This design was run with a modified .lib file in place of the original IHP SG13G2 PDK's. Gate delays, capacitances and power were changed (see the excerpt below), so these are not the results of the original IHP SG13G2. The PDK's .lef, .gds and wire RC files are unchanged.

File: src/rtl/conv_mac_array.sv
// conv_mac_array: CH parallel signed multiply-accumulate channels over K-tap
// windows, with per-channel bias, optional ReLU and a registered result per window.
module conv_mac_array #(
  parameter int CH         = 16,
  parameter int K          = 3,
  parameter int DW         = 8,
  parameter int WW         = 8,
  parameter int BW         = 8,
  parameter int ACC_W      = 30,
  parameter int FRAC_SHIFT = 9,
  parameter int NUM_WIN    = 1260,
  parameter int RELU       = 0,
  parameter int CW         = $clog2(NUM_WIN + 1)
) (
  input  logic                   clk,
  input  logic                   rst_n,
  input  logic                   clr,
  input  logic signed [DW-1:0]   data_in,
  input  logic                   in_valid,
  output logic                   in_ready,
  input  logic [WW*CH-1:0]       w_in,
  input  logic                   b_en,
  input  logic signed [BW-1:0]   b_in,
  output logic [ACC_W*CH-1:0]    dataout,
  output logic                   out_valid,
  output logic [CW-1:0]          conv_time,
  output logic                   conv_done
);

  localparam int TW = (K > 1) ? $clog2(K) : 1;
  localparam int IW = (CH > 1) ? $clog2(CH) : 1;
  localparam int PW = DW + WW;

  logic [TW-1:0] tap;
  logic [IW-1:0] b_idx;
  logic          accept;
  logic          last_tap;

  // Refuse samples once the layer's window budget is used up.
  assign conv_done = (conv_time == CW'(NUM_WIN));
  assign in_ready  = !conv_done;
  assign accept    = in_valid & in_ready & ~clr;
  assign last_tap  = (tap == TW'(K - 1));

  // Tap position, completed-window count and the one-cycle result strobe.
  always_ff @(posedge clk or negedge rst_n) begin
    if (!rst_n) begin
      tap       <= '0;
      conv_time <= '0;
      out_valid <= 1'b0;
    end else if (clr) begin
      tap       <= '0;
      conv_time <= '0;
      out_valid <= 1'b0;
    end else begin
      out_valid <= accept & last_tap;
      if (accept) begin
        if (last_tap) begin
          tap       <= '0;
          conv_time <= conv_time + CW'(1);
        end else begin
          tap <= tap + TW'(1);
        end
      end
    end
  end

  // Bias write pointer walks the channels and wraps back to channel 0.
  always_ff @(posedge clk or negedge rst_n) begin
    if (!rst_n) begin
      b_idx <= '0;
    end else if (clr) begin
      b_idx <= '0;
    end else if (b_en) begin
      b_idx <= (b_idx == IW'(CH - 1)) ? '0 : b_idx + IW'(1);
    end
  end

  generate
    for (genvar gi = 0; gi < CH; gi++) begin : g_ch
      logic signed [PW-1:0]    prod;
      logic signed [ACC_W-1:0] p;
      logic signed [ACC_W-1:0] bias_sh;
      logic signed [ACC_W-1:0] r;
      logic signed [ACC_W-1:0] res;
      logic signed [ACC_W-1:0] acc;
      logic signed [ACC_W-1:0] dout;
      logic signed [BW-1:0]    bias;

      // Full-precision product, then scaled and wrapped into the accumulator width.
      assign prod    = PW'(data_in) * PW'($signed(w_in[WW*gi +: WW]));
      assign p       = ACC_W'(prod) <<< FRAC_SHIFT;
      assign bias_sh = ACC_W'(bias) <<< FRAC_SHIFT;
      assign r       = acc + p + bias_sh;
      assign res     = ((RELU != 0) && (r < 0)) ? '0 : r;
      assign dataout[ACC_W*gi +: ACC_W] = dout;

      // Tap 0 overwrites the accumulator so no separate clear cycle is needed.
      always_ff @(posedge clk or negedge rst_n) begin
        if (!rst_n) begin
          acc <= '0;
        end else if (clr) begin
          acc <= '0;
        end else if (accept) begin
          acc <= (tap == '0) ? p : acc + p;
        end
      end

      // Bias survives clr so a layer's biases can be loaded before clearing.
      always_ff @(posedge clk or negedge rst_n) begin
        if (!rst_n) begin
          bias <= '0;
        end else if (b_en && !clr && (b_idx == IW'(gi))) begin
          bias <= b_in;
        end
      end

      // Result register holds until the next window completes.
      always_ff @(posedge clk or negedge rst_n) begin
        if (!rst_n) begin
          dout <= '0;
        end else if (accept && last_tap) begin
          dout <= res;
        end
      end
    end
  endgenerate

endmodule
File: config.mk
export PLATFORM = ihp-sg13g2
export DESIGN_NAME = conv_mac_array
export DESIGN_NICKNAME = d
export VERILOG_FILES = /design/src/rtl/conv_mac_array.sv
export SDC_FILE = /design/constraint.sdc
export NUM_CORES = 2
export LEC_CHECK = 0
export BUFFER_PORTS_ARGS = -buffer_cell sg13g2_buf_4
export CAP_MARGIN = 10
export CORE_ASPECT_RATIO = 1.25
export CORE_MARGIN = 20
export CORE_UTILIZATION = 50
export DETAILED_ROUTE_END_ITERATION = 8
export LIB_FILES = /design/modified/sg13g2_stdcell_typ_1p20V_25C.lib
export PLACE_DENSITY = 0.67
export REMOVE_ABC_BUFFERS = 1
export SETUP_SLACK_MARGIN = 0.5
export SYNTH_ARGS = -nofsm -noshare
export SYNTH_HDL_FRONTEND = slang
export SYNTH_SLANG_ARGS = --single-unit
File: constraint.sdc
create_clock -name clk -period 4.2 [get_ports clk]
set_clock_uncertainty 0.1 [all_clocks]
set_input_delay 0.21 -clock clk [delete_from_list [all_inputs] [get_ports clk]]
set_output_delay 0.21 -clock clk [all_outputs]
set_load 0.03 [all_outputs]
File: ihp-sg13g2_excerpts/config.mk
# From ihp-sg13g2/config.mk (excerpt)
# The design's config.mk overrides what is set with ?=.
export DONT_USE_CELLS += \
sg13g2_lgcp_1 \
sg13g2_sighold \
sg13g2_slgcp_1 \
sg13g2_dfrbp_2
export CORE_MARGIN ?= 17.5
export PLACE_DENSITY ?= 0.65
export MIN_ROUTING_LAYER    ?= Metal2
export MAX_ROUTING_LAYER    ?= Metal5
File: ihp-sg13g2_excerpts/tech.lef
# From ihp-sg13g2/lef/sg13g2_tech.lef (excerpt)
LAYER Metal2
  TYPE ROUTING ;
  DIRECTION VERTICAL ;
  PITCH 0.48 ;
  WIDTH 0.20 ;
END Metal2
LAYER Metal3
  TYPE ROUTING ;
  DIRECTION HORIZONTAL ;
  PITCH 0.42 ;
  WIDTH 0.20 ;
END Metal3
LAYER Metal4
  TYPE ROUTING ;
  DIRECTION VERTICAL ;
  PITCH 0.48 ;
  WIDTH 0.20 ;
END Metal4
LAYER Metal5
  TYPE ROUTING ;
  DIRECTION HORIZONTAL ;
  PITCH 0.42 ;
  WIDTH 0.20 ;
END Metal5
# From ihp-sg13g2/lef/sg13g2_stdcell.lef (excerpt)
SITE CoreSite
  CLASS CORE ;
  SIZE 0.48 BY 3.78 ;
END CoreSite
File: ihp-sg13g2_excerpts/setRC.tcl
# From ihp-sg13g2/setRC.tcl (excerpt)
# Resistance in kohm and capacitance in pF, per um of wire. Final timing uses extracted values instead.
set_layer_rc -layer Metal2 -resistance 2.53519E-03 -capacitance 1.69121E-04
set_layer_rc -layer Metal3 -resistance 1.54329E-03 -capacitance 1.82832E-04
set_layer_rc -layer Metal4 -resistance 6.31424E-04 -capacitance 1.66454E-04
set_layer_rc -layer Metal5 -resistance 6.84051E-04 -capacitance 8.57431E-05
set_wire_rc -signal -resistance 2.07259E-03 -capacitance 1.73072E-04
set_wire_rc -clock -resistance 2.48603E-03 -capacitance 1.44812E-04
File: ihp-sg13g2_excerpts/modified/cells.lib
/* modified .lib (not the original values) */
/* Excerpt of the modified library that the flow read. It holds, for a selection of cell families,
   the type with the most instances after synthesis. Some cells of the worst setup path after
   synthesis are included. Delay tables are given for some arcs of that path, cut to the rows and
   columns near its slews and loads. Where several tables fit an arc's edges, the slowest sets its
   delay; tables that set no delay on this path are left out. Further tables are examples, with
   their first few index points only. Everything else is left out. */
/* /design/modified/sg13g2_stdcell_typ_1p20V_25C.lib (modified) */
library (sg13g2_stdcell_typ_1p20V_25C) {
  delay_model : table_lookup;
  capacitive_load_unit (1,pf);
  leakage_power_unit : "1pW";
  time_unit : "1ns";
  voltage_unit : "1V";
  nom_voltage : 1.2;
  power_lut_template (POWER_7x7ds1) {
    variable_1 : input_transition_time;
    variable_2 : total_output_net_capacitance;
  }
  lu_table_template (TIMING_DELAY_7x7ds1) {
    variable_1 : input_net_transition;
    variable_2 : total_output_net_capacitance;
  }
  power_lut_template (passive_POWER_7x1ds1) {
    variable_1 : input_transition_time;
  }
  cell (sg13g2_a21oi_1) {
    area : 9.072;
    cell_leakage_power : 184.308;
    pin (Y) {
      direction : "output";
      function : "!((A1*A2)+B1)";
      timing () {
        related_pin : "A1";
        timing_sense : negative_unate;
        timing_type : combinational;
        cell_fall (TIMING_DELAY_7x7ds1) {
          index_1 ("0.0186, 0.0966");
          index_2 ("0.001, 0.0234, 0.039");
          values ( \
            "0.0304051, 0.103393, 0.152693", \
            "0.0528471, 0.135741, 0.185486" \
          );
        }
      }
    }
    pin (A1) {
      direction : "input";
      capacitance : 0.00280295;
      rise_capacitance : 0.00277691;
      fall_capacitance : 0.00282899;
    }
    pin (A2) {
      direction : "input";
      capacitance : 0.00283603;
      rise_capacitance : 0.00287911;
      fall_capacitance : 0.00279294;
    }
    pin (B1) {
      direction : "input";
      capacitance : 0.00267681;
      rise_capacitance : 0.00274238;
      fall_capacitance : 0.00261124;
    }
  }
  cell (sg13g2_and2_1) {
    area : 9.072;
    cell_leakage_power : 302.742;
    pin (X) {
      direction : "output";
      function : "(A*B)";
    }
    pin (A) {
      direction : "input";
      capacitance : 0.00254256;
      rise_capacitance : 0.00254437;
      fall_capacitance : 0.00254074;
    }
    pin (B) {
      direction : "input";
      capacitance : 0.00253612;
      rise_capacitance : 0.0025895;
      fall_capacitance : 0.00248274;
    }
  }
  cell (sg13g2_and4_1) {
    area : 14.5152;
    pin (X) {
      direction : "output";
      function : "(A*B*C*D)";
      timing () {
        related_pin : "B";
        timing_sense : positive_unate;
        timing_type : combinational;
        cell_rise (TIMING_DELAY_7x7ds1) {
          index_1 ("0.0186, 0.0966");
          index_2 ("0.001, 0.0234");
          values ( \
            "0.145445, 0.240309", \
            "0.179032, 0.274221" \
          );
        }
      }
    }
    pin (A) {
      direction : "input";
      capacitance : 0.00236977;
      rise_capacitance : 0.0023564;
      fall_capacitance : 0.00238314;
    }
    pin (B) {
      direction : "input";
      capacitance : 0.00249579;
      rise_capacitance : 0.00253026;
      fall_capacitance : 0.00246131;
    }
    pin (C) {
      direction : "input";
      capacitance : 0.00249119;
      rise_capacitance : 0.00253497;
      fall_capacitance : 0.00244741;
    }
    pin (D) {
      direction : "input";
      capacitance : 0.00249915;
      rise_capacitance : 0.00255237;
      fall_capacitance : 0.00244592;
    }
  }
  cell (sg13g2_buf_1) {
    area : 7.2576;
    cell_leakage_power : 195.261;
    pin (X) {
      direction : "output";
      function : "A";
    }
    pin (A) {
      direction : "input";
      capacitance : 0.00178808;
      rise_capacitance : 0.00181126;
      fall_capacitance : 0.0017649;
    }
  }
  cell (sg13g2_buf_16) {
    area : 45.36;
    pin (X) {
      direction : "output";
      function : "A";
      timing () {
        related_pin : "A";
        timing_sense : positive_unate;
        timing_type : combinational;
        cell_rise (TIMING_DELAY_7x7ds1) {
          index_1 ("0.0186, 0.0966");
          index_2 ("0.001, 0.3744, 0.624");
          values ( \
            "0.0447757, 0.103954, 0.139202", \
            "0.074888, 0.135021, 0.170195" \
          );
        }
      }
    }
    pin (A) {
      direction : "input";
      capacitance : 0.0134694;
      rise_capacitance : 0.0136953;
      fall_capacitance : 0.0132436;
    }
  }
  cell (sg13g2_dfrbpq_1) {
    area : 48.9888;
    cell_leakage_power : 893.403;
    pin (Q) {
      direction : "output";
      function : "IQ";
      timing () {
        related_pin : "CLK";
        timing_sense : non_unate;
        timing_type : rising_edge;
        cell_rise (TIMING_DELAY_7x7ds1) {
          index_1 ("0.0186, 0.0966, 0.174");
          index_2 ("0.001, 0.0234, 0.039");
          values ( \
            "0.114108, 0.161736, 0.193357", \
            "0.141535, 0.189582, 0.221288", \
            "0.160273, 0.208232, 0.23993" \
          );
        }
      }
    }
    pin (CLK) {
      direction : "input";
      capacitance : 0.00224344;
      rise_capacitance : 0.00240517;
      fall_capacitance : 0.00205475;
      internal_power () {
        rise_power (passive_POWER_7x1ds1) {
          index_1 ("0.0186, 0.0966");
          values ( \
            "0.00817463, 0.00788877" \
          );
        }
      }
    }
    pin (D) {
      direction : "input";
      capacitance : 0.00114989;
      rise_capacitance : 0.00114172;
      fall_capacitance : 0.00115807;
    }
    pin (RESET_B) {
      direction : "input";
      capacitance : 0.00412019;
      rise_capacitance : 0.00412824;
      fall_capacitance : 0.00411349;
    }
    ff (IQ,IQN) {
      clear : "RESET_B'";
      clocked_on : "CLK";
      next_state : "D";
    }
  }
  cell (sg13g2_inv_1) {
    area : 5.4432;
    cell_leakage_power : 76.2339;
    pin (Y) {
      direction : "output";
      function : "!(A)";
      timing () {
        related_pin : "A";
        timing_sense : negative_unate;
        timing_type : combinational;
        cell_rise (TIMING_DELAY_7x7ds1) {
          index_1 ("0.0186, 0.0966");
          index_2 ("0.001, 0.0234, 0.039");
          values ( \
            "0.0164518, 0.0679175, 0.10251", \
            "0.0318667, 0.101903, 0.137874" \
          );
        }
      }
    }
    pin (A) {
      direction : "input";
      capacitance : 0.00243733;
      rise_capacitance : 0.00248132;
      fall_capacitance : 0.00239335;
    }
  }
  cell (sg13g2_mux2_1) {
    area : 18.144;
    cell_leakage_power : 371.972;
    pin (X) {
      direction : "output";
      function : "(!S*A0)+(S*A1)";
      timing () {
        related_pin : "S";
        timing_sense : negative_unate;
        timing_type : combinational;
        when : "(A0 * !A1)";
        cell_fall (TIMING_DELAY_7x7ds1) {
          index_1 ("0.0186, 0.0966");
          index_2 ("0.001, 0.0234, 0.039");
          values ( \
            "0.117816, 0.173981, 0.204689", \
            "0.146193, 0.202297, 0.233109" \
          );
        }
      }
    }
    pin (A0) {
      direction : "input";
      capacitance : 0.00272494;
      rise_capacitance : 0.00276655;
      fall_capacitance : 0.00268332;
    }
    pin (A1) {
      direction : "input";
      capacitance : 0.00282692;
      rise_capacitance : 0.00286836;
      fall_capacitance : 0.00278547;
    }
    pin (S) {
      direction : "input";
      capacitance : 0.0049493;
      rise_capacitance : 0.00499466;
      fall_capacitance : 0.00490395;
    }
  }
  cell (sg13g2_nand2_1) {
    area : 7.2576;
    cell_leakage_power : 146.242;
    pin (Y) {
      direction : "output";
      function : "!(A*B)";
    }
    pin (A) {
      direction : "input";
      capacitance : 0.0034054;
      rise_capacitance : 0.00345462;
      fall_capacitance : 0.00335618;
    }
    pin (B) {
      direction : "input";
      capacitance : 0.00351418;
      rise_capacitance : 0.00365332;
      fall_capacitance : 0.00337504;
    }
  }
  cell (sg13g2_nand4_1) {
    area : 10.8864;
    pin (Y) {
      direction : "output";
      function : "!(A*B*C*D)";
      timing () {
        related_pin : "B";
        timing_sense : negative_unate;
        timing_type : combinational;
        cell_fall (TIMING_DELAY_7x7ds1) {
          index_1 ("0.0186, 0.0966");
          index_2 ("0.001, 0.0234");
          values ( \
            "0.0598275, 0.209326", \
            "0.0815678, 0.236229" \
          );
        }
      }
    }
    pin (A) {
      direction : "input";
      capacitance : 0.00338782;
      rise_capacitance : 0.00342491;
      fall_capacitance : 0.0033507;
    }
    pin (B) {
      direction : "input";
      capacitance : 0.0035522;
      rise_capacitance : 0.00366624;
      fall_capacitance : 0.00343815;
    }
    pin (C) {
      direction : "input";
      capacitance : 0.0035743;
      rise_capacitance : 0.00370334;
      fall_capacitance : 0.00344527;
    }
    pin (D) {
      direction : "input";
      capacitance : 0.00353922;
      rise_capacitance : 0.0036831;
      fall_capacitance : 0.00339536;
    }
  }
  cell (sg13g2_nor2_1) {
    area : 7.2576;
    cell_leakage_power : 131.848;
    pin (Y) {
      direction : "output";
      function : "!(A+B)";
      timing () {
        related_pin : "A";
        timing_sense : negative_unate;
        timing_type : combinational;
        cell_rise (TIMING_DELAY_7x7ds1) {
          index_1 ("0.0186, 0.0966, 0.174");
          index_2 ("0.001, 0.0234, 0.039");
          values ( \
            "0.0272661, 0.112396, 0.170752", \
            "0.0426469, 0.132626, 0.191179", \
            "0.0510042, 0.150277, 0.209577" \
          );
        }
      }
    }
    pin (A) {
      direction : "input";
      capacitance : 0.00331434;
      rise_capacitance : 0.00328328;
      fall_capacitance : 0.00334541;
    }
    pin (B) {
      direction : "input";
      capacitance : 0.00318178;
      rise_capacitance : 0.00326212;
      fall_capacitance : 0.00310142;
    }
  }
  cell (sg13g2_o21ai_1) {
    area : 9.072;
    cell_leakage_power : 163.366;
    pin (Y) {
      direction : "output";
      function : "!((A1+A2)*B1)";
      timing () {
        related_pin : "A2";
        timing_sense : negative_unate;
        timing_type : combinational;
        cell_rise (TIMING_DELAY_7x7ds1) {
          index_1 ("0.0186, 0.0966");
          index_2 ("0.001, 0.0234");
          values ( \
            "0.046787, 0.173091", \
            "0.0703179, 0.201594" \
          );
        }
      }
      internal_power () {
        related_pin : "B1";
        rise_power (POWER_7x7ds1) {
          index_1 ("0.0186, 0.0966");
          index_2 ("0.001, 0.0234");
          values ( \
            "0.001519, 0.00197964", \
            "0.00138144, 0.00176794" \
          );
        }
      }
    }
    pin (A1) {
      direction : "input";
      capacitance : 0.00377614;
      rise_capacitance : 0.00387988;
      fall_capacitance : 0.00367239;
    }
    pin (A2) {
      direction : "input";
      capacitance : 0.00374147;
      rise_capacitance : 0.00395084;
      fall_capacitance : 0.0035321;
    }
    pin (B1) {
      direction : "input";
      capacitance : 0.00359479;
      rise_capacitance : 0.00369557;
      fall_capacitance : 0.003494;
    }
  }
  cell (sg13g2_or2_1) {
    area : 9.072;
    cell_leakage_power : 219.449;
    pin (X) {
      direction : "output";
      function : "(A+B)";
    }
    pin (A) {
      direction : "input";
      capacitance : 0.00222187;
      rise_capacitance : 0.00221337;
      fall_capacitance : 0.00223037;
    }
    pin (B) {
      direction : "input";
      capacitance : 0.00206741;
      rise_capacitance : 0.00211406;
      fall_capacitance : 0.00202074;
    }
  }
  cell (sg13g2_or4_1) {
    area : 14.5152;
    pin (X) {
      direction : "output";
      function : "(A+B+C+D)";
      timing () {
        related_pin : "A";
        timing_sense : positive_unate;
        timing_type : combinational;
        cell_fall (TIMING_DELAY_7x7ds1) {
          index_1 ("0.0186, 0.0966");
          index_2 ("0.001, 0.0234, 0.039");
          values ( \
            "0.14906, 0.218634, 0.251484", \
            "0.170008, 0.239565, 0.27299" \
          );
        }
      }
    }
    pin (A) {
      direction : "input";
      capacitance : 0.00232906;
      rise_capacitance : 0.00234092;
      fall_capacitance : 0.00231721;
    }
    pin (B) {
      direction : "input";
      capacitance : 0.00224744;
      rise_capacitance : 0.00227903;
      fall_capacitance : 0.00221585;
    }
    pin (C) {
      direction : "input";
      capacitance : 0.00221795;
      rise_capacitance : 0.00226383;
      fall_capacitance : 0.00217208;
    }
    pin (D) {
      direction : "input";
      capacitance : 0.00214406;
      rise_capacitance : 0.00223791;
      fall_capacitance : 0.00205021;
    }
  }
  cell (sg13g2_tielo) {
    area : 7.2576;
    cell_leakage_power : 136.521;
    pin (L_LO) {
      direction : "output";
      function : "0";
    }
  }
  cell (sg13g2_xnor2_1) {
    area : 14.5152;
    cell_leakage_power : 356.424;
    pin (Y) {
      direction : "output";
      function : "!(A^B)";
      internal_power () {
        related_pin : "B";
        rise_power (POWER_7x7ds1) {
          index_1 ("0.0186, 0.0966");
          index_2 ("0.001, 0.0234, 0.039");
          values ( \
            "0.00771602, 0.00768395, 0.0075089", \
            "0.00738895, 0.00754187, 0.00750471" \
          );
        }
      }
    }
    pin (A) {
      direction : "input";
      capacitance : 0.00517205;
      rise_capacitance : 0.00520258;
      fall_capacitance : 0.00514151;
    }
    pin (B) {
      direction : "input";
      capacitance : 0.00468125;
      rise_capacitance : 0.00470084;
      fall_capacitance : 0.00466165;
    }
  }
  cell (sg13g2_xor2_1) {
    area : 14.5152;
    pin (X) {
      direction : "output";
      function : "(A^B)";
      timing () {
        related_pin : "B";
        timing_sense : positive_unate;
        timing_type : combinational;
        when : "!A";
        cell_rise (TIMING_DELAY_7x7ds1) {
          index_1 ("0.0186, 0.0966, 0.174");
          index_2 ("0.001, 0.0234");
          values ( \
            "0.0591385, 0.160644", \
            "0.083879, 0.1871", \
            "0.1007, 0.203981" \
          );
        }
      }
      timing () {
        related_pin : "B";
        timing_sense : non_unate;
        timing_type : combinational;
        cell_rise (TIMING_DELAY_7x7ds1) {
          index_1 ("0.0186, 0.0966, 0.174");
          index_2 ("0.001, 0.0234");
          values ( \
            "0.0398035, 0.144662", \
            "0.0605995, 0.170085", \
            "0.0724951, 0.191529" \
          );
        }
      }
    }
    pin (A) {
      direction : "input";
      capacitance : 0.00528565;
      rise_capacitance : 0.00534856;
      fall_capacitance : 0.00522273;
    }
    pin (B) {
      direction : "input";
      capacitance : 0.00472476;
      rise_capacitance : 0.00479943;
      fall_capacitance : 0.00465009;
    }
  }
}
The following results are with the modified .lib, not the original.
* Word level (Yosys, flattened, before mapping) *
Cells that the tools add are included.

storage, ports and cells
  bits in read-only memories = 0
  bits in latches = 0
  RAM bits = 0
  memories kept = 0
  bits of input ports = 149
  word-level logic and storage cells = 208
  register bits = 1106

operators by class
  $lt $le $gt $ge = 0
  equal/unequal tests = 17
  reduce and logical (&&, ||, !) cells = 26
  divide/modulo/power cells = 0
  mux-type cells = 58
  shift operators = 0
  multipliers = 16
  bitwise operators = 4
  add/sub/neg operators = 35

operators by type and width
  operator                                              number
  two-way mux 30 bit                                    48
  adder 30 x 17 -> 30 bit                               16
  adder 30 x 25 -> 30 bit                               16
  multiplier 8 x 8 -> 16 bit                            16
  two-way mux 11 bit                                    3
  equality test 4 bit (second input constant)           8
  logical AND 1 bit                                     18
  equality test 4 x 3 -> 1 bit (second input constant)  4
  two-way mux 4 bit                                     3
  adder 11 x 1 -> 11 bit (second input constant)        1
  equality test 11 bit (second input constant)          1
  equality test 4 x 2 -> 1 bit (second input constant)  2
  two-way mux 2 bit                                     3
  nonzero test 2 bit                                    3
  adder 4 x 1 -> 4 bit (second input constant)          1
  equality test 4 x 1 -> 1 bit (second input constant)  1
  logical NOT 4 bit                                     1
  AND 1 bit                                             3
  adder 2 x 1 -> 2 bit (second input constant)          1
  equality test 2 bit (second input constant)           1
  logical NOT 1 bit                                     2
  logical NOT 2 bit                                     1
  AND reduction 2 bit                                   1
  two-way mux 1 bit                                     1
  NOT 1 bit                                             1

* Longest topological paths before layout *
  depth after elaboration = 6
  mapped depth = 44

* Worst setup path before layout *
OpenSTA, ideal clock, no wires.

  path kind = in2reg
  start point = input port data_in[2]
  end point = register g_ch[0].dout[27]
  stages on the path = 39
  data required time = 4.010 ns
  buffers on the path = 14
  arrival time = 3.354 ns
  slack = 0.656 ns
  cell sequence = buf_8 -> buf_16 -> buf_16 -> buf_16 -> buf_8 -> buf_8 -> buf_8 -> nand4_1 -> o21ai_1 -> xor2_1 -> xnor2_1 -> xor2_1 -> xnor2_1 -> xnor2_1 -> o21ai_1 -> nand3_1 -> a21o_1 -> buf_2 -> [... 3 more ...] -> a221oi_1 -> a221oi_1 -> buf_2 -> nand4_1 -> a22oi_1 -> buf_4 -> a21oi_1 -> buf_4 -> a21oi_2 -> mux2_1 -> or4_1 -> buf_2 -> xor2_1 -> buf_4 -> and4_1 -> a21oi_1 -> xor2_1 -> o21ai_1

on the way
  word-level cells in the longest chain between the ends = 3

ends and longest elaborated chain
  element                     line  source
  start: declaration          18    input logic signed [DW-1:0] data_in,
  multiplier 8 x 8 -> 16 bit  91    assign prod = PW'(data_in) * PW'($signed(w_in[WW*gi +: WW]));
  adder 30 x 25 -> 30 bit     94    assign r = acc + p + bias_sh;
  adder 30 x 17 -> 30 bit     94
  end signal: assignment      123   dout <= res;
  end: declaration            87    logic signed [ACC_W-1:0] dout;

No other way between the ends.
A chain may end at the register's enable or synchronous reset.

* Worst setup path in the final report *
  start point = input port w_in[96]
  end point = register g_ch[12].dout[29]

on the way
  word-level cells in the longest chain between the ends = 3

ends and longest elaborated chain
  element                     line  source
  start: declaration          21    input logic [WW*CH-1:0] w_in,
  multiplier 8 x 8 -> 16 bit  91
  adder 30 x 25 -> 30 bit     94
  adder 30 x 17 -> 30 bit     94
  end signal: assignment      123
  end: declaration            87

No other way between the ends.

* Cells and area after synthesis, for the excerpt's cell types *
cells by type
  library cell      number  total area (µm²)
  nand2_1           2524    18318.2
  xnor2_1           2210    32078.6
  o21ai_1           2137    19386.9
  buf_1             1914    13891.0
  nor2_1            1394    10117.1
  a21oi_1           1168    10596.1
  dfrbpq_1          818     40072.8
  inv_1             625     3402.0
  xor2_1            584     8476.9
  and2_1            536     4862.6
  mux2_1            482     8745.4
  or2_1             319     2894.0
  nand4_1           209     2275.3
  and4_1            47      682.2
  or4_1             40      580.6
  buf_16            23      1043.3
  tielo             1       7.3
  other types (23)  4278    47939.4
  total             19309   225369.5

* Slew, load and delay along the worst setup path after synthesis *
OpenSTA, ideal clock, no wires.

start of the path
  path kind = in2reg
  input arrival = 0.2100 ns

arcs
  library cell       pins     edge in and out  slew at the input (ns)  fanout  load (pF)  arc delay (ns)
  buf_8              A to X   rise to rise     0.0000                  2       0.0162     0.0422
  buf_16             A to X   rise to rise     0.0166                  9       0.0578     0.0530
  buf_16             A to X   rise to rise     0.0225                  9       0.0533     0.0546
  buf_16             A to X   rise to rise     0.0219                  10      0.0477     0.0534
  buf_8              A to X   rise to rise     0.0207                  10      0.0364     0.0566
  buf_8              A to X   rise to rise     0.0252                  10      0.0365     0.0584
  buf_8              A to X   rise to rise     0.0254                  10      0.0336     0.0576
  nand4_1            B to Y   rise to fall     0.0243                  1       0.0035     0.0781
  o21ai_1            B1 to Y  fall to rise     0.0688                  3       0.0121     0.0690
  xor2_1             A to X   rise to rise     0.1241                  1       0.0047     0.1102
  xnor2_1            B to Y   rise to rise     0.0589                  3       0.0117     0.1006
  xor2_1             B to X   rise to rise     0.1031                  1       0.0047     0.1024
  [... 15 more ...]  -        -                -                       -       -          -
  a21oi_1            A1 to Y  rise to fall     0.0363                  1       0.0028     0.0415
  buf_4              A to X   fall to fall     0.0311                  5       0.0241     0.0676
  a21oi_2            A2 to Y  fall to rise     0.0269                  4       0.0183     0.0808
  mux2_1             S to X   rise to fall     0.0782                  1       0.0023     0.1428
  or4_1              A to X   fall to fall     0.0284                  1       0.0020     0.1549
  buf_2              A to X   fall to fall     0.0312                  3       0.0106     0.0639
  xor2_1             B to X   fall to rise     0.0241                  1       0.0030     0.0509
  buf_4              A to X   rise to rise     0.0468                  7       0.0236     0.0836
  and4_1             B to X   rise to rise     0.0333                  1       0.0027     0.1592
  a21oi_1            B1 to Y  rise to fall     0.0451                  1       0.0046     0.0304
  xor2_1             B to X   fall to fall     0.0448                  1       0.0035     0.0777
  o21ai_1            A2 to Y  fall to rise     0.0380                  1       0.0011     0.0535

at the end point
  arrival time = 3.3543 ns
  data required time = 4.0099 ns
  slack = 0.6556 ns

The following results are with the modified .lib, not the original.
==> impl_metrics.yaml <==
outcome:
  outcome: "complete, no violations"
grt:
  grt_overflow_total: 0
  grt_pass1_wl_um: 790000
  grt_max_degree: 9
  grtUsageTotal: 0.129
  grt_pass1_vias: 114000
  antenna_found_initial: 11
place:
  io_buffer_count: 498
  gp_congestion: 0.515
  dp_hpwl_um: 436000
  dp.cells: 18900
pwr:
  power.total_w: 0.0641
  power_density_nw_per_um2: 278
  peakVddDrop_v: 0.0135
  leakage_nw: 32200
drt:
  drt-pass1-iter-count: 7
  top_layer: "Metal5"
  route.metal4.wl_um: 33300
  drt_wl_total_um: 537000
  wl_per_cell_um: 27.5
  drt-initial-drc-count: 7992
  drt-vias-per-instance: 6.40
  drc: 0
  vias: 125000
  wl_metal3_um: 233000
  antenna_left: 0
  metal2Wirelength_um: 269000
floorplan:
  die_y_um: 791
  start_util: 0.504
  rows: 197
  die_area_um2: 506000
  core_area_um2: 447000
  ios: 643
  die_w_um: 641
  nWellTaps: 0
yosys:
  ys_ff_latch: 818
  synth.avg_cell_area_um2: 11.7
  synth_ff_type: "dfrbpq_1"
  ys.warnings.count: 1
  ys_types: 40
  yosysSeqAreaShare: 0.178
  syn_inst: 19300
  syn-cell-area_um2: 225000
critical_path:
  crit_required_ns: 4.32
  crit_type: "in -> reg"
  crit_top_cell: "o21ai_1"
  worstSetupEndpointType: "flip-flop"
  critPathSlowestCell: "dlygate4sd3_1"
  worstPathMaxFanout: 7
  r2r_end: "g_ch[9].dout[28]"
  r2r-start: "g_ch[9].acc[9]"
  cp_num_buf_inv: 8
  start_kind: "primary input"
  cp.arrival_ns: 3.82
  worstRegToRegCells: 29
  max_stage_delay_ns: 0.34
  crit_family: "buffers and inverters"
  regToRegSetupSlack_ns: 0.72
sta:
  timing.fmax_ghz: 0.270
  rsz0062_at_grt: "yes"
  drv_fanout: 0
  min_period_ns: 3.70
  tightestPinTransition_ns: 0.816
  setup_viol: 0
  maxSlewHeadroom: 0.674
  hold_viol: 0
  drv_slew: 0
  finalCritPeriodShare: 0.881
cells_and_area:
  final_nets: 19600
  stdcell_count: 19500
  final_cell_mix: "2501 x nand2_1, 2210 x xnor2_1, 2137 x o21ai_1"
  synthToLayoutAreaGrowth_pct: 2.38
  layout_commonest_cell: "nand2_1"
  drive_gt1_frac: 0.0584
  fin_util: 0.516
clocking:
  cts.sinks: 818
  h-tree-depth: 4
  cts_tree: "done"
  ctsRootBufferMaster: "buf_16"
  cts_max_path_buffers: 4
  clkLatencyLatePin_ns: 0.32
  clk_pin_slew_ns: 0.02
  cts_made_buffers: 128
min_path:
  min_from: "g_ch[11].dout[29]"
  whs_path_depth: 2
  hold_end: "g_ch[11].dout[29]"
  min_path_type: "reg -> reg"
flow_run:
  max-cap-violations: 0
==> flip-flops by register name, indices dropped and copies added (netlist names) <==
register and cells:
g_ch.acc 336, g_ch.dout 336, g_ch.bias 128, conv_time 11, b_idx 4, tap 2, out_valid 1
==> how the worst max path moves through the flow <==
| stage | start | endpoint | slack [ns] | cells past startpoint |
|---|---|---|---|---|
| 6_report | w_in[96] | g_ch[12].dout[29] | 0.50 | 31 |
| 3_5_place_dp | data_in[3] | g_ch[0].dout[29] | -0.02 | 30 |
| 4_1_cts | data_in[2] | g_ch[3].dout[29] | 0.50 | 33 |
| 3_3_place_gp | data_in[3] | g_ch[0].dout[28] | 0.03 | 29 |
| 5_1_grt | data_in[2] | g_ch[15].dout[28] | 0.44 | 33 |
| 2_1_floorplan | conv_time[6] | conv_time[10] | -10.20 | 12 |
==> layout make-up <==
| class | count | area, um2 |
|---|---|---|
| Antenna cell | 1 | 5.44 |
| Tie cell | 144 | 1050 |
| Clock buffer | 135 | 6120 |
| Clock inverter | 4 | 25.4 |
| Sequential cell | 818 | 40100 |
| Fill cell | 27400 | 216000 |
| Inverter | 629 | 3440 |
| Timing Repair Buffer | 2815 | 25100 |
| Multi-Input combinational cell | 14900 | 155000 |
==> report_power, final <==
group | internal [W] | switching (W)
registers | 0.0103 | 0.00122
clock network | 0.00314 | 0.00244
logic | 0.0178 | 0.0292
total | 0.0313 | 0.0328
==> worst register-to-register path: cells and delay by family (launching register included) <==
kind	cells	stage delay [ns]
XOR/XNOR	2	0.22
AO/OA/AOI/OAI	9	0.85
multiplexers	1	0.13
flip-flops	1	0.18
buffers and inverters	3	0.23
AND/OR/NAND/NOR	14	1.69
==> metrics by stage <==
step / cell area [um2] / TNS [ns] / hold WS [ns] / worst slack, ns
2_1_floorplan: 199000 / -3276.45 / 0.0936 / -10.20
3_3_place_gp: 220000 / 0 / 0.100 / 0.0328
3_5_place_dp: 220000 / -0.0729 / 0.104 / -0.0240
4_1_cts: 227000 / 0 / 0.00924 / 0.500
5_1_grt: 231000 / 0 / 0.00220 / 0.445
6_report: 231000 / 0 / 0.105 / 0.499
==> repair_timing <==
action	CTS	global route
endpoints found under the setup margin	17	133
cloned	0	0
pin swaps	12	325
hold endpoints to repair	45	0
setup buffers	14	445
gates resized for setup	5	238
hold buffers	18	0
==> logic make-up after synthesis <==
kind of cell	Yosys count	synth area share
simple gates	7076	0.264
compound gates	4596	0.203
buf+inv	3542	0.137
xor+xnor	2794	0.180
flops	818	0.178
mux	482	0.0388
other cells	1	0.0000322
==> routing by layer <==
metal / global-route usage / vias up
Metal1: - / 64000
Metal2: 0.312 / 56700
Metal3: 0.206 / 4022
Metal4: 0.00618 / 45
Metal5: 0.000299 / -
==> cells in the mapped netlist (255+ instances only) <==
library cell | n | area (um2)
nor2b_1 | 273 | 2480
a21oi_1 | 1168 | 10600
a21o_1 | 422 | 5360
xor2_1 | 584 | 8480
a221oi_1 | 255 | 3700
a22oi_1 | 595 | 6450
buf_1 | 1914 | 13900
nor3_1 | 386 | 3500
or2_1 | 319 | 2890
and2_1 | 536 | 4860
xnor2_1 | 2210 | 32100
dfrbpq_1 | 818 | 40100
inv_1 | 625 | 3400
nor2_1 | 1394 | 10100
nand2_1 | 2524 | 18300
o21ai_1 | 2137 | 19400
nand2b_1 | 449 | 4070
buf_2 | 613 | 5560
nand3_1 | 445 | 4040
mux2_1 | 482 | 8750
No activity file was read; power rests on OpenSTA's default activity.
